## src/rtl/dc_line_ctrl_if.sv

```systemverilog
// External memory port of the data-cache line controller.
// One request channel (req/we/adr/wdata with ack) and one fill-return
// channel (rvalid/rdata). The controller is the master.
interface dc_line_ctrl_if;
  logic         mem_req;
  logic         mem_we;
  logic [27:0]  mem_adr;
  logic [127:0] mem_wdata;
  logic         mem_ack;
  logic         mem_rvalid;
  logic [127:0] mem_rdata;

  modport master (
    output mem_req, mem_we, mem_adr, mem_wdata,
    input  mem_ack, mem_rvalid, mem_rdata
  );

  modport slave (
    input  mem_req, mem_we, mem_adr, mem_wdata,
    output mem_ack, mem_rvalid, mem_rdata
  );
endinterface

```

## src/rtl/dc_line_ctrl.sv

```systemverilog
// Data-cache line miss controller.
// On a miss it optionally writes the dirty victim line back to memory
// (read it from the data RAM, send it out), then reads the missing line
// from memory, writes it into the data RAM and pulses dc_stall_fin/tag_upd.
// One miss at a time; requests arriving while busy are dropped.
module dc_line_ctrl #(
  parameter int DWIDTH = 14
) (
  input  logic              clk,
  input  logic              rst_n,
  input  logic              miss_req,
  input  logic [27:0]       miss_adr,
  input  logic              victim_dirty,
  input  logic [27:0]       victim_adr,
  output logic [DWIDTH-3:0] ram_radr_all,
  output logic              ram_ren_all,
  input  logic [127:0]      ram_rdata_all,
  output logic [DWIDTH-3:0] ram_wadr_all,
  output logic [127:0]      ram_wdata_all,
  output logic              ram_wen_all,
  dc_line_ctrl_if.master    mem,
  output logic              busy,
  output logic              dc_stall_fin,
  output logic              tag_upd
);

  typedef enum logic [2:0] {
    S_IDLE,
    S_WB_RD,
    S_WB_CAP,
    S_WB_REQ,
    S_FILL_REQ,
    S_FILL_WAIT,
    S_FILL_WR,
    S_FIN
  } state_e;

  state_e             state_q;
  logic [27:0]        miss_adr_q;
  logic [27:0]        victim_adr_q;
  logic               victim_dirty_q;
  logic [127:0]       line_buf_q;

  logic               ram_ren_q;
  logic [DWIDTH-3:0]  ram_radr_q;
  logic               ram_wen_q;
  logic [DWIDTH-3:0]  ram_wadr_q;
  logic               mem_req_q;
  logic               mem_we_q;
  logic [27:0]        mem_adr_q;
  logic               fin_q;

  // Line-address bits [DWIDTH+1:4] form the RAM index; the rest only go to memory.
  function automatic logic [DWIDTH-3:0] line_index(input logic [27:0] adr);
    return adr[DWIDTH-3:0];
  endfunction

  // Main FSM: state, captured miss context, line buffer and registered outputs.
  // NOTE: sequential state uses non-blocking (<=) so every register samples
  // the pre-edge values of the others; blocking here would create ordering races.
  always_ff @(posedge clk) begin
    if (!rst_n) begin
      // NOTE: the line buffer is a plain 128-bit register, not a memory array,
      // so it is reset like everything else and never leaks stale data.
      state_q        <= S_IDLE;
      miss_adr_q     <= '0;
      victim_adr_q   <= '0;
      victim_dirty_q <= 1'b0;
      line_buf_q     <= '0;
      ram_ren_q      <= 1'b0;
      ram_radr_q     <= '0;
      ram_wen_q      <= 1'b0;
      ram_wadr_q     <= '0;
      mem_req_q      <= 1'b0;
      mem_we_q       <= 1'b0;
      mem_adr_q      <= '0;
      fin_q          <= 1'b0;
    end else begin
      // Single-cycle strobes default low; states below raise them for one cycle.
      ram_ren_q <= 1'b0;
      ram_wen_q <= 1'b0;
      fin_q     <= 1'b0;

      unique case (state_q)
        S_IDLE: begin
          if (miss_req) begin
            miss_adr_q     <= miss_adr;
            victim_adr_q   <= victim_adr;
            victim_dirty_q <= victim_dirty;
            if (victim_dirty) begin
              state_q    <= S_WB_RD;
              ram_ren_q  <= 1'b1;
              ram_radr_q <= line_index(victim_adr);
            end else begin
              state_q   <= S_FILL_REQ;
              mem_req_q <= 1'b1;
              mem_we_q  <= 1'b0;
              mem_adr_q <= miss_adr;
            end
          end
        end

        // RAM read issued this cycle; data arrives next cycle.
        S_WB_RD: state_q <= S_WB_CAP;

        S_WB_CAP: begin
          line_buf_q <= ram_rdata_all;
          state_q    <= S_WB_REQ;
          mem_req_q  <= 1'b1;
          mem_we_q   <= victim_dirty_q;
          mem_adr_q  <= victim_adr_q;
        end

        // Writeback request held until accepted, then the fill read follows at once.
        S_WB_REQ: begin
          if (mem.mem_ack) begin
            state_q   <= S_FILL_REQ;
            mem_req_q <= 1'b1;
            mem_we_q  <= 1'b0;
            mem_adr_q <= miss_adr_q;
          end
        end

        // Fill data coming back in the ack cycle is taken immediately.
        S_FILL_REQ: begin
          if (mem.mem_ack) begin
            mem_req_q <= 1'b0;
            if (mem.mem_rvalid) begin
              line_buf_q <= mem.mem_rdata;
              state_q    <= S_FILL_WR;
              ram_wen_q  <= 1'b1;
              ram_wadr_q <= line_index(miss_adr_q);
            end else begin
              state_q <= S_FILL_WAIT;
            end
          end
        end

        S_FILL_WAIT: begin
          if (mem.mem_rvalid) begin
            line_buf_q <= mem.mem_rdata;
            state_q    <= S_FILL_WR;
            ram_wen_q  <= 1'b1;
            ram_wadr_q <= line_index(miss_adr_q);
          end
        end

        S_FILL_WR: begin
          state_q <= S_FIN;
          fin_q   <= 1'b1;
        end

        S_FIN: state_q <= S_IDLE;

        default: state_q <= S_IDLE;
      endcase
    end
  end

  assign ram_ren_all   = ram_ren_q;
  assign ram_radr_all  = ram_radr_q;
  assign ram_wen_all   = ram_wen_q;
  assign ram_wadr_all  = ram_wadr_q;
  assign ram_wdata_all = line_buf_q;

  assign mem.mem_req   = mem_req_q;
  assign mem.mem_we    = mem_we_q;
  assign mem.mem_adr   = mem_adr_q;
  assign mem.mem_wdata = line_buf_q;

  assign busy          = (state_q != S_IDLE);
  assign dc_stall_fin  = fin_q;
  assign tag_upd       = fin_q;

endmodule

```

## src/flat_wrapper.sv

```systemverilog
// flat-port wrapper written by rule: the top's interface ports become plain ports
module dc_line_ctrl_flat 
#(
  parameter int DWIDTH = 14
)
  (clk, rst_n, miss_req, miss_adr, victim_dirty, victim_adr, ram_radr_all, ram_ren_all, ram_rdata_all, ram_wadr_all, ram_wdata_all, ram_wen_all, busy, dc_stall_fin, tag_upd, mem_mem_req, mem_mem_we, mem_mem_adr, mem_mem_wdata, mem_mem_ack, mem_mem_rvalid, mem_mem_rdata);
  dc_line_ctrl_if mem_i ();
  input  logic clk;
  input  logic rst_n;
  input  logic miss_req;
  input  logic [27:0] miss_adr;
  input  logic victim_dirty;
  input  logic [27:0] victim_adr;
  output logic [DWIDTH-3:0] ram_radr_all;
  output logic ram_ren_all;
  input  logic [127:0] ram_rdata_all;
  output logic [DWIDTH-3:0] ram_wadr_all;
  output logic [127:0] ram_wdata_all;
  output logic ram_wen_all;
  output logic busy;
  output logic dc_stall_fin;
  output logic tag_upd;
  output wire logic [$bits(mem_i.mem_req)-1:0] mem_mem_req;
  output wire logic [$bits(mem_i.mem_we)-1:0] mem_mem_we;
  output wire logic [$bits(mem_i.mem_adr)-1:0] mem_mem_adr;
  output wire logic [$bits(mem_i.mem_wdata)-1:0] mem_mem_wdata;
  input wire logic [$bits(mem_i.mem_ack)-1:0] mem_mem_ack;
  input wire logic [$bits(mem_i.mem_rvalid)-1:0] mem_mem_rvalid;
  input wire logic [$bits(mem_i.mem_rdata)-1:0] mem_mem_rdata;
  assign mem_mem_req = mem_i.mem_req;
  assign mem_mem_we = mem_i.mem_we;
  assign mem_mem_adr = mem_i.mem_adr;
  assign mem_mem_wdata = mem_i.mem_wdata;
  assign mem_i.mem_ack = mem_mem_ack;
  assign mem_i.mem_rvalid = mem_mem_rvalid;
  assign mem_i.mem_rdata = mem_mem_rdata;
  dc_line_ctrl #(.DWIDTH(DWIDTH)) u_core (.clk(clk), .rst_n(rst_n), .miss_req(miss_req), .miss_adr(miss_adr), .victim_dirty(victim_dirty), .victim_adr(victim_adr), .ram_radr_all(ram_radr_all), .ram_ren_all(ram_ren_all), .ram_rdata_all(ram_rdata_all), .ram_wadr_all(ram_wadr_all), .ram_wdata_all(ram_wdata_all), .ram_wen_all(ram_wen_all), .mem(mem_i), .busy(busy), .dc_stall_fin(dc_stall_fin), .tag_upd(tag_upd));
endmodule
```

## config.mk

```make
export PLATFORM = ihp-sg13g2
export DESIGN_NAME = dc_line_ctrl_flat
export DESIGN_NICKNAME = d
export VERILOG_FILES = /design/src/rtl/dc_line_ctrl_if.sv /design/src/rtl/dc_line_ctrl.sv /design/src/flat_wrapper.sv
export SDC_FILE = /design/constraint.sdc
export NUM_CORES = 1
export LEC_CHECK = 0
export BUFFER_PORTS_ARGS = -buffer_cell sg13g2_buf_2
export CORE_MARGIN = 17
export CORE_UTILIZATION = 46
export CTS_CLUSTER_DIAMETER = 100
export CTS_CLUSTER_SIZE = 8
export DETAILED_ROUTE_END_ITERATION = 8
export GPL_ROUTABILITY_DRIVEN = 0
export PLACE_DENSITY_LB_ADDON = 0.15
export SYNTH_ARGS = -nofsm -noshare
export SYNTH_HDL_FRONTEND = slang
export SYNTH_SLANG_ARGS = --single-unit
```

## constraint.sdc

```tcl
create_clock -name clk -period 2 [get_ports clk]
set_input_delay 0.1 -clock clk [delete_from_list [all_inputs] [get_ports clk]]
set_output_delay 0.1 -clock clk [all_outputs]
set_load 0.01 [all_outputs]
```

==> results.py, run 1 <==
metrics = {
    "layout": {
        "n_antenna_cell": 0,
        "syn_to_final_growth_pct": 35.82,
        "drive_gt1_share_pct": 29.60,
        "final_util_pct": 63.81,
        "nets": 2642,
    },
    "place": {
        "numPortBuffers": 632,
        "hpwl_um": 58250,
    },
    "floorplan": {
        "coreArea_sq_um": 52360,
        "initial_core_util_pct": 46.98,
        "fp-row-count": 60,
        "dieArea_sq_um": 70360,
        "ios": 633,
        "tap_cells": 0,
        "dieHeight_um": 265.3,
        "die_x_um": 265.3,
    },
    "route": {
        "drtIter0Drc": 835,
        "wl_per_cell_um": 29.83,
        "drcViolationCount": 0,
        "vias": 12680,
        "via_per_inst": 5.455,
        "routed_wirelength_um": 69330,
        "dr.pass1.iters": 5,
        "ant_nets": 0,
    },
    "global_route": {
        "grt_overflow": 0,
        "gr-usage-metal3_pct": 19.98,
        "grt_use_metal2_pct": 29.27,
        "grt_max_degree": 9,
        "grt_busiest_layer": "Metal2",
        "grt_pass1_vias": 13010,
        "grt_antenna_before_repair": 0,
        "grt_use_total_pct": 12.16,
        "grt_pass1_wl_um": 99380,
        "metal4_usage_pct": 0.2931,
    },
    "worst_setup_path": {
        "endpoint_kind": "output pin",
        "crit_required_ns": 1.90,
        "worstSetupStartpointType": "flop",
        "path_cells": "buf_1 -> nor2_1 -> buf_1 -> buf_1 -> buf_1 -> nand2_1 -> buf_2",
        "worstPathArrival_ns": 1.69,
        "startpoint": "u_core.state_q[0]",
        "cp_slowest_cell": "nor2_1",
        "critPathKind": "reg2out",
        "critical_path.max_fanout": 8,
        "cp_common_cell": "buf_1",
        "rr_startpoint": "u_core.state_q[1]",
        "max_stage_delay_ns": 0.24,
    },
    "logic_synthesis": {
        "synth_ff_type": "dfrbpq_1",
        "netlist_area_sq_um": 24600,
        "ys_warn_count": 1,
        "avgSynthCellArea_sq_um": 17.16,
        "synth_seq_area_share_pct": 48.79,
        "synth.distinct_cells": 26,
        "ys_ff_latch": 245,
        "netlist_instances": 1434,
    },
    "worst_hold_path": {
        "hp-class": "in2reg",
        "worstHoldStart": "miss_adr[22]",
    },
    "sta": {
        "fin_crit_ns": 1.785,
        "final.period_utilization_pct": 89.27,
        "setup_tns_ns": 0,
        "slew_headroom_pct": 80.03,
        "setup_violations": 0,
        "hold_viol_final": 0,
        "drv_fanout": 0,
        "finalMaxSlewViolations": 0,
        "skew_ns": 0.005584,
        "worst_pin_slew_ns": 0.5006,
        "rsz0062_at_grt": "no",
        "fmax_ghz": 0.5601,
    },
    "power_and_ir_drop": {
        "power_density_nw_per_um2": 585.1,
        "leakagePower_nw": 1401,
        "p_total_mw": 19.55,
        "ir_worst_vdd_v": 0.01172,
    },
    "clock_tree": {
        "htree_levels": 3,
        "clk_pin_slew_ns": 0.03,
        "clock_sinks": 245,
        "clock_latency_ns": 0.29,
        "cts_tree": "built",
        "cts_buffers": 40,
        "cts_root_buf": "buf_8",
        "cts_buffer_depth": 3,
    },
    "status": {
        "outcome": "complete, no violations",
    },
    "job": {
        "cap_violations": 0,
    },
}
## path summary, 6_finish.rpt
| path | to | cells past startpoint | slack (ns) |
|---|---|---|---|
| setup / recovery | busy | 7 | 0.21 |
| hold / removal | u_core.miss_adr_q[22] | 3 | 0.02 |
| setup reg to reg | u_core.mem.mem_wdata[66] | 8 | 0.38 |
| hold reg to reg | u_core.miss_adr_q[14] | 2 | 0.30 |
## synthesized netlist by cell type (3+ instances only)
cell	count	share of area, %
inv_1	7	0.15
dfrbpq_1	245	49
nand3_1	30	1.1
buf_4	20	1.2
nand2_1	163	4.8
buf_2	35	1.3
and2_1	110	4.1
a21oi_1	87	3.2
a221oi_1	5	0.30
nand4_1	129	5.7
buf_8	15	1.4
mux2_1	208	15
o21ai_1	160	5.9
nor2b_1	3	0.11
buf_1	196	5.8
nor2_1	6	0.18
## repair_timing
item | CTS | global route
hold buffers | 25 | 0
endpoints found under the setup margin | 0 | 0
gates resized for setup | 0 | 0
hold endpoints to repair | 25 | 0
setup buffers | 0 | 0
## registers in the layout, indices dropped and copies added (netlist names)
| register | count |
|---|---|
| u_core.miss_adr_q | 28 |
| u_core.state_q | 3 |
| u_core.ram_wen_all | 1 |
| u_core.dc_stall_fin | 1 |
| u_core.mem.mem_adr | 28 |
| u_core.ram_ren_all | 1 |
| u_core.ram_wadr_all | 12 |
| u_core.ram_radr_all | 12 |
| u_core.victim_adr_q | 28 |
| u_core.mem.mem_wdata | 128 |
| u_core.mem.mem_we | 1 |
| u_core.mem.mem_req | 1 |
| u_core.victim_dirty_q | 1 |
## logic make-up (layout without fill, tap and decap cells)
logic type / Yosys count / in the layout / share of synthesized area, %
compound gates: 256 / 256 / 9.595
simple gates: 450 / 450 / 16.34
buf+inv: 273 / 919 / 9.846
xor+xnor: 1 / 1 / 0.05900
flops: 245 / 245 / 48.79
mux: 208 / 208 / 15.34
other cells: 1 / 245 / 0.02950
## per-layer routing
| metal | vias up | wire length [um] |
|---|---|---|
| Metal1 | 6632 | - |
| Metal2 | 5779 | 35820 |
| Metal3 | 264 | 31780 |
| Metal4 | 2 | 1724 |
| Metal5 | - | 1 |
## final cells by class
cell class                      count  area, sq um
Fill cell                        2714        18950
Sequential cell                   245        12000
Multi-Input combinational cell    915        10170
Timing Repair Buffer              870         7738
Tie cell                          245         1778
Clock buffer                       42         1687
Inverter                            7        38.10
## stage by stage
step                cell area (sq um)  std cells  hold slack, ns  worst slack (ns)
floorplan                       26370       1678          0.2079            0.9074
global placement                31320       2257          0.2853            0.4080
detailed placement              31320       2257          0.2854            0.3396
CTS                             33410       2324       0.0009739            0.1697
global route                    33410       2324        0.001511           0.05546
finish                          33410       2324         0.02489            0.2146
## power by group
| group | internal (mW) | switching, mW |
|---|---|---|
| Combinational | 3.06 | 3.35 |
| Clock | 2.69 | 1.44 |
| Sequential | 8.36 | 0.658 |
## layout by cell type (no fill, tap or decap), types with 7 or more instances in the layout
cell,n
and2_1,110
dlygate4sd3_1,25
inv_1,7
dfrbpq_1,245
buf_16,32
tiehi,245
buf_1,202
o21ai_1,160
nand2_1,163
buf_2,639
nand3_1,30
nand4_1,129
a21oi_1,87
buf_8,11
mux2_1,208
## worst max-delay path, delay by kind of cell (launching register included)
family / cells / cell delay (ns)
buffers and inverters: 5 / 0.81
AND/OR/NAND/NOR: 2 / 0.37
flip-flops: 1 / 0.22
No activity file was read; power rests on OpenSTA's default activity.
==> run 2: changes to the inputs <==
--- a/config.mk
+++ b/config.mk
@@ -5,6 +5,7 @@
 export SDC_FILE = /design/constraint.sdc
 export NUM_CORES = 1
 export LEC_CHECK = 0
+export ABC_AREA = 1
 export BUFFER_PORTS_ARGS = -buffer_cell sg13g2_buf_2
 export CORE_MARGIN = 17
 export CORE_UTILIZATION = 46
@@ -12,7 +13,7 @@
 export CTS_CLUSTER_SIZE = 8
 export DETAILED_ROUTE_END_ITERATION = 8
 export GPL_ROUTABILITY_DRIVEN = 0
-export PLACE_DENSITY_LB_ADDON = 0.15
+export PLACE_DENSITY = 0.87
 export SYNTH_ARGS = -nofsm -noshare
 export SYNTH_HDL_FRONTEND = slang
 export SYNTH_SLANG_ARGS = --single-unit
==> results.py, run 2 <==
metrics = {
    "sta": {
        "worst_pin_slew_ns": 0.3046,
        "drv_fanout": 0,
        "slew_headroom_pct": 87.85,
        "setup_violations": 0,
        "fin_crit_ns": 1.753,
        "skew_ns": 0.01012,
        "hold_viol_final": 0,
        "setup_tns_ns": 0,
        "fmax_ghz": 0.5703,
        "final.period_utilization_pct": 87.67,
        "finalMaxSlewViolations": 0,
        "rsz0062_at_grt": "no",
    },
    "clock_tree": {
        "clock_sinks": 245,
        "clock_latency_ns": 0.29,
        "cts_resized": 0,
        "cts_root_buf": "buf_8",
        "cts_tree": "built",
        "cts_setup_buffers": 0,
        "cts_buffer_depth": 3,
        "htree_levels": 3,
        "cts_buffers": 40,
        "clk_pin_slew_ns": 0.02,
    },
    "status": {
        "outcome": "complete, no violations",
    },
    "worst_setup_path": {
        "regToRegSetupSlack_ns": 0.25,
        "cp_num_buf_inv": 4,
        "critical_path.max_fanout": 8,
        "critical-path-top-delay-family": "simple AND/OR/NAND/NOR gates",
        "path_cells": "inv_2 -> nor2_2 -> nand2_1 -> o21ai_1 -> nand2_2 -> buf_8 -> buf_1 -> buf_1 -> nor2_2 -> a21oi_2 -> nor2_1",
        "worstSetupStartpointType": "flop",
        "cp_slowest_cell": "dfrbpq_1",
        "critPathKind": "reg2reg",
        "reg2regPathDepth": 11,
        "reg2reg_to": "u_core.mem.mem_wdata[9]",
        "crit_required_ns": 2.17,
        "rr_startpoint": "u_core.state_q[1]",
        "endpoint_kind": "flop",
        "max_stage_delay_ns": 0.24,
        "worstPathArrival_ns": 1.92,
    },
    "layout": {
        "n_antenna_cell": 0,
        "drive_gt1_share_pct": 38.97,
        "final_util_pct": 62.24,
        "most-common-layout-cells": "buf_2 (650), dfrbpq_1 (245), tiehi (245), a21oi_1 (219), nor2b_1 (197)",
        "nets": 2833,
        "largest_register_ffs": 128,
        "final_common_cell": "buf_2",
        "syn_to_final_growth_pct": 32.33,
    },
    "global_route": {
        "grt_pass1_vias": 13440,
        "grt_antenna_before_repair": 0,
        "grt_max_degree": 9,
        "grt_pass1_wl_um": 102800,
        "grt_use_total_pct": 12.22,
        "grt_overflow": 0,
    },
    "logic_synthesis": {
        "netlist_top_cells_count": "dfrbpq_1 (245), a21oi_1 (219), nor2b_1 (197)",
        "yosysTopAreaCell": "dfrbpq_1",
        "ys_ff_latch": 245,
        "synth_ff_type": "dfrbpq_1",
        "synth_seq_area_share_pct": 47.15,
        "ys_warn_count": 1,
        "avgSynthCellArea_sq_um": 15.61,
        "synthTopCellsByArea": "dfrbpq_1 (47%), a21oi_1 (7.8%), nor2b_1 (7.0%), a21oi_2 (6.8%), nor2_2 (6.6%)",
        "synth.most_common_cell": "dfrbpq_1",
        "synth.distinct_cells": 24,
        "netlist_instances": 1631,
        "synth_top_area_share_pct": 47.15,
        "netlist_area_sq_um": 25460,
    },
    "worst_hold_path": {
        "worstHoldStart": "miss_adr[0]",
        "holdPathEnd": "u_core.miss_adr_q[0]",
        "hp-class": "in2reg",
        "hold_depth": 3,
    },
    "route": {
        "ant_nets": 0,
        "routed_wirelength_um": 70900,
        "via_per_inst": 5.353,
        "wl_per_cell_um": 28.19,
        "dr.pass1.iters": 7,
        "drcViolationCount": 0,
        "vias": 13460,
        "drtIter0Drc": 832,
    },
    "job": {
        "cap_violations": 0,
    },
    "floorplan": {
        "dieArea_sq_um": 72500,
        "dieHeight_um": 269.3,
        "tap_cells": 0,
        "fp-row-count": 61,
        "coreArea_sq_um": 54120,
        "ios": 633,
        "initial_core_util_pct": 47.04,
        "die_x_um": 269.3,
    },
    "place": {
        "hpwl_um": 59590,
        "numPortBuffers": 632,
    },
    "power_and_ir_drop": {
        "leakagePower_nw": 1532,
        "power_density_nw_per_um2": 596.3,
        "ir_worst_vdd_v": 0.008891,
    },
}
## run 2: cells by family (layout without fill, tap and decap cells)
kind of cell | after synthesis | count (layout) | share of synthesized area [%]
AND/OR/NAND/NOR | 600 | 600 | 21.12
AO/OA/AOI/OAI | 452 | 452 | 18.67
buffers and inverters | 332 | 972 | 12.98
flip-flops | 245 | 245 | 47.15
other | 1 | 245 | 0.02851
XOR/XNOR | 1 | 1 | 0.05702
## run 2: routing by layer
layer   routed length, um  up-vias  track usage (%)
Metal5                  0        -                0
Metal4               2993        0           0.6626
Metal1                  -     6868                -
Metal2              35490     6204            29.32
Metal3              32420      392            19.90
## run 2: report_power, final
part,switching (mW),internal [mW]
Clock,1.43,2.69
Sequential,0.783,8.57
Combinational,4.00,2.62
Total,6.21,13.9
## run 2: timing repair
action | in CTS | in global routing
endpoints found under the setup margin | 0 | 0
endpoints found under the hold margin | 38 | 2
hold buffers | 27 | 2
## run 2: worst max path at each step
stage                                            to               from  slack, ns  cells past startpoint
after floorplan           u_core.mem.mem_wdata[100]  u_core.state_q[2]       0.92                     11
after global routing        u_core.mem.mem_wdata[9]  u_core.state_q[1]       0.03                     11
after detailed placement    u_core.mem.mem_wdata[9]  u_core.state_q[1]       0.22                     11
after global placement     u_core.mem.mem_wdata[14]  u_core.state_q[1]       0.33                     11
final                       u_core.mem.mem_wdata[9]  u_core.state_q[1]       0.25                     11
after CTS                   u_core.mem.mem_wdata[9]  u_core.state_q[1]       0.20                     11
## run 2: through the flow
step           worst slack, ns  instance area (sq um)  cells  total power, mW  hold WS (ns)
2_1_floorplan           0.9224                  27230   1875            14.08        0.1995
3_3_place_gp            0.3285                  31530   2444            15.62        0.2776
3_5_place_dp            0.2200                  31530   2444            15.86        0.2844
4_1_cts                 0.1975                  33660   2513            20.06     0.0003873
5_1_grt                0.02605                  33690   2515            20.98     0.0009803
6_report                0.2467                  33690   2515            20.09       0.03727
## run 2: worst register-to-register path, stage delays in order, from the launching register on
cell and delay (ns):
dfrbpq_1 0.24, inv_2 0.08, nor2_2 0.14, nand2_1 0.22, o21ai_1 0.10, nand2_2 0.19, buf_8 0.14, buf_1 0.12
buf_1 0.20, nor2_2 0.11, a21oi_2 0.04, nor2_1 0.06
## run 2: final cells by class
cell class	count	area, sq um
Fill cell	2740	20430
Multi-Input combinational cell	1053	10140
Sequential cell	245	12000
Timing Repair Buffer	847	7613
Tie cell	245	1778
Clock buffer	42	1687
Inverter	83	462.7
==> run 3: changes to the inputs <==
--- a/config.mk
+++ b/config.mk
@@ -8,12 +8,12 @@
 export ABC_AREA = 1
 export BUFFER_PORTS_ARGS = -buffer_cell sg13g2_buf_2
 export CORE_MARGIN = 17
-export CORE_UTILIZATION = 46
+export CORE_UTILIZATION = 45
 export CTS_CLUSTER_DIAMETER = 100
 export CTS_CLUSTER_SIZE = 8
 export DETAILED_ROUTE_END_ITERATION = 8
 export GPL_ROUTABILITY_DRIVEN = 0
-export PLACE_DENSITY = 0.87
+export PLACE_DENSITY = 0.86
 export SYNTH_ARGS = -nofsm -noshare
 export SYNTH_HDL_FRONTEND = slang
 export SYNTH_SLANG_ARGS = --single-unit
==> results.py, run 3 (synthesis gave the netlist of run 2 again) <==
metrics = {
    "layout": {
        "drive_gt1_share_pct": 39.01,
        "n_antenna_cell": 0,
        "final_util_pct": 60.84,
        "largest_register_ffs": 128,
        "syn_to_final_growth_pct": 32.81,
        "most-common-layout-cells": "buf_2 (649), dfrbpq_1 (245), tiehi (245), a21oi_1 (219), nor2b_1 (197)",
        "nets": 2832,
        "final_common_cell": "buf_2",
        "instances_no_fill": 2515,
        "fill_cells": 2791,
    },
    "sta": {
        "hold_viol_final": 0,
        "drv_fanout": 0,
        "rsz0062_at_grt": "no",
        "finalMaxSlewViolations": 0,
        "final.period_utilization_pct": 82.22,
        "slew_headroom_pct": 83.66,
        "worst_pin_slew_ns": 0.4098,
        "skew_ns": 0.007700,
        "fin_crit_ns": 1.644,
        "setup_violations": 0,
        "fin_ws_ns": 0.3556,
        "setup_tns_ns": 0,
        "fmax_ghz": 0.6081,
    },
    "floorplan": {
        "tap_cells": 0,
        "ios": 633,
        "initial_core_util_pct": 45.81,
        "dieHeight_um": 271.9,
        "dieArea_sq_um": 73900,
        "fp-row-count": 62,
        "coreArea_sq_um": 55570,
        "die_x_um": 271.9,
    },
    "clock_tree": {
        "clock_latency_ns": 0.29,
        "hold_buffers": 34,
        "clk_pin_slew_ns": 0.03,
        "cts_resized": 0,
        "clock_sinks": 245,
        "htree_levels": 3,
        "cts_setup_buffers": 0,
        "cts_buffers": 41,
        "cts_tree": "built",
        "cts_buffer_depth": 3,
        "cts_root_buf": "buf_8",
    },
    "place": {
        "numPortBuffers": 632,
        "placed_cells": 2436,
        "hpwl_um": 59210,
        "place_ws_ns": 0.3372,
    },
    "global_route": {
        "grt_pass1_vias": 13630,
        "grt_antenna_before_repair": 0,
        "grt_pass1_wl_um": 103300,
        "grt_use_total_pct": 12.02,
        "grt_max_degree": 9,
        "grt_overflow": 0,
    },
    "power_and_ir_drop": {
        "ir_worst_vdd_v": 0.007621,
        "leakagePower_nw": 1628,
        "power_density_nw_per_um2": 595.9,
    },
    "route": {
        "via_per_inst": 5.357,
        "vias": 13470,
        "dr.pass1.iters": 4,
        "drtIter0Drc": 913,
        "drcViolationCount": 0,
        "dr_wl_metal4_um": 2966,
        "metal3_length_um": 32440,
        "routed_wirelength_um": 71290,
        "wl_metal2_um": 35860,
        "wl_per_cell_um": 28.35,
        "ant_nets": 0,
    },
    "worst_setup_path": {
        "worstPathArrival_ns": 1.81,
        "critical-path-top-delay-family": "buffers and inverters",
        "crit_required_ns": 2.17,
        "path_cells": "inv_2 -> nand2_2 -> buf_1 -> buf_1 -> buf_1 -> buf_1 -> nor2b_1 -> a21oi_1 -> nor2_2 -> a21oi_2 -> nor2_1",
        "cp_common_cell": "buf_1",
        "endpoint_kind": "flop",
        "max_stage_delay_ns": 0.26,
        "critPathKind": "reg2reg",
        "critical_path.max_fanout": 8,
        "cp_num_buf_inv": 5,
        "cp_slowest_cell": "buf_1",
        "worstSetupStartpointType": "flop",
    },
    "job": {
        "cap_violations": 0,
    },
    "worst_hold_path": {
        "hp-class": "in2reg",
    },
    "status": {
        "outcome": "complete, no violations",
    },
}
## run 3: worst paths after layout
path / slack, ns / endpoint / from / cells after the start
worst max-delay path: 0.36 / u_core.mem.mem_wdata[123] / u_core.state_q[1] / 11
worst min-delay path: 0.03 / u_core.victim_adr_q[23] / victim_adr[23] / 3
worst max register to register: 0.36 / u_core.mem.mem_wdata[123] / u_core.state_q[1] / 11
worst min register to register: 0.29 / u_core.ram_wadr_all[0] / u_core.ram_wadr_all[0] / 2
## run 3: worst register-to-register path: cells and delay by family, from the launching register on
kind | cells | stage delay, ns
flip-flops | 1 | 0.24
buffers and inverters | 5 | 0.89
AND/OR/NAND/NOR | 4 | 0.24
AO/OA/AOI/OAI | 2 | 0.17
## run 3: layer usage
metal   GRT usage [%]  share of wire [%]  vias up
Metal1              -                  -     6866
Metal2          29.54                 50     6184
Metal3          19.09                 45      422
Metal4         0.5104                4.2        2
Metal5              0              0.031        -
## run 3: area by class of cell
class / count / area (sq um) / share of cell area, %
timing repair buffer: 845 / 7699 / 22.77
multi-input combinational: 1053 / 10140 / 30.00
sequential: 245 / 12000 / 35.50
clock inverter: 2 / 16.33 / 0.04830
tie: 245 / 1778 / 5.259
inverter: 83 / 462.7 / 1.368
clock buffer: 42 / 1709 / 5.055
## run 3: report_power, final
| part | total [mW] | switching [mW] | internal, mW |
|---|---|---|---|
| registers | 9.35 | 0.773 | 8.57 |
| logic | 6.62 | 3.98 | 2.64 |
| clock network | 4.18 | 1.45 | 2.73 |
| total | 20.1 | 6.21 | 13.9 |
## run 3: through the flow
step           hold WS (ns)  area [sq um]  total power, mW
2_1_floorplan        0.1995         27230            14.08
3_3_place_gp         0.2766         31510            15.62
3_5_place_dp         0.2800         31510            15.84
4_1_cts            0.001846         33800            20.11
5_1_grt            0.005313         33810            21.05
6_report            0.02701         33810            20.15
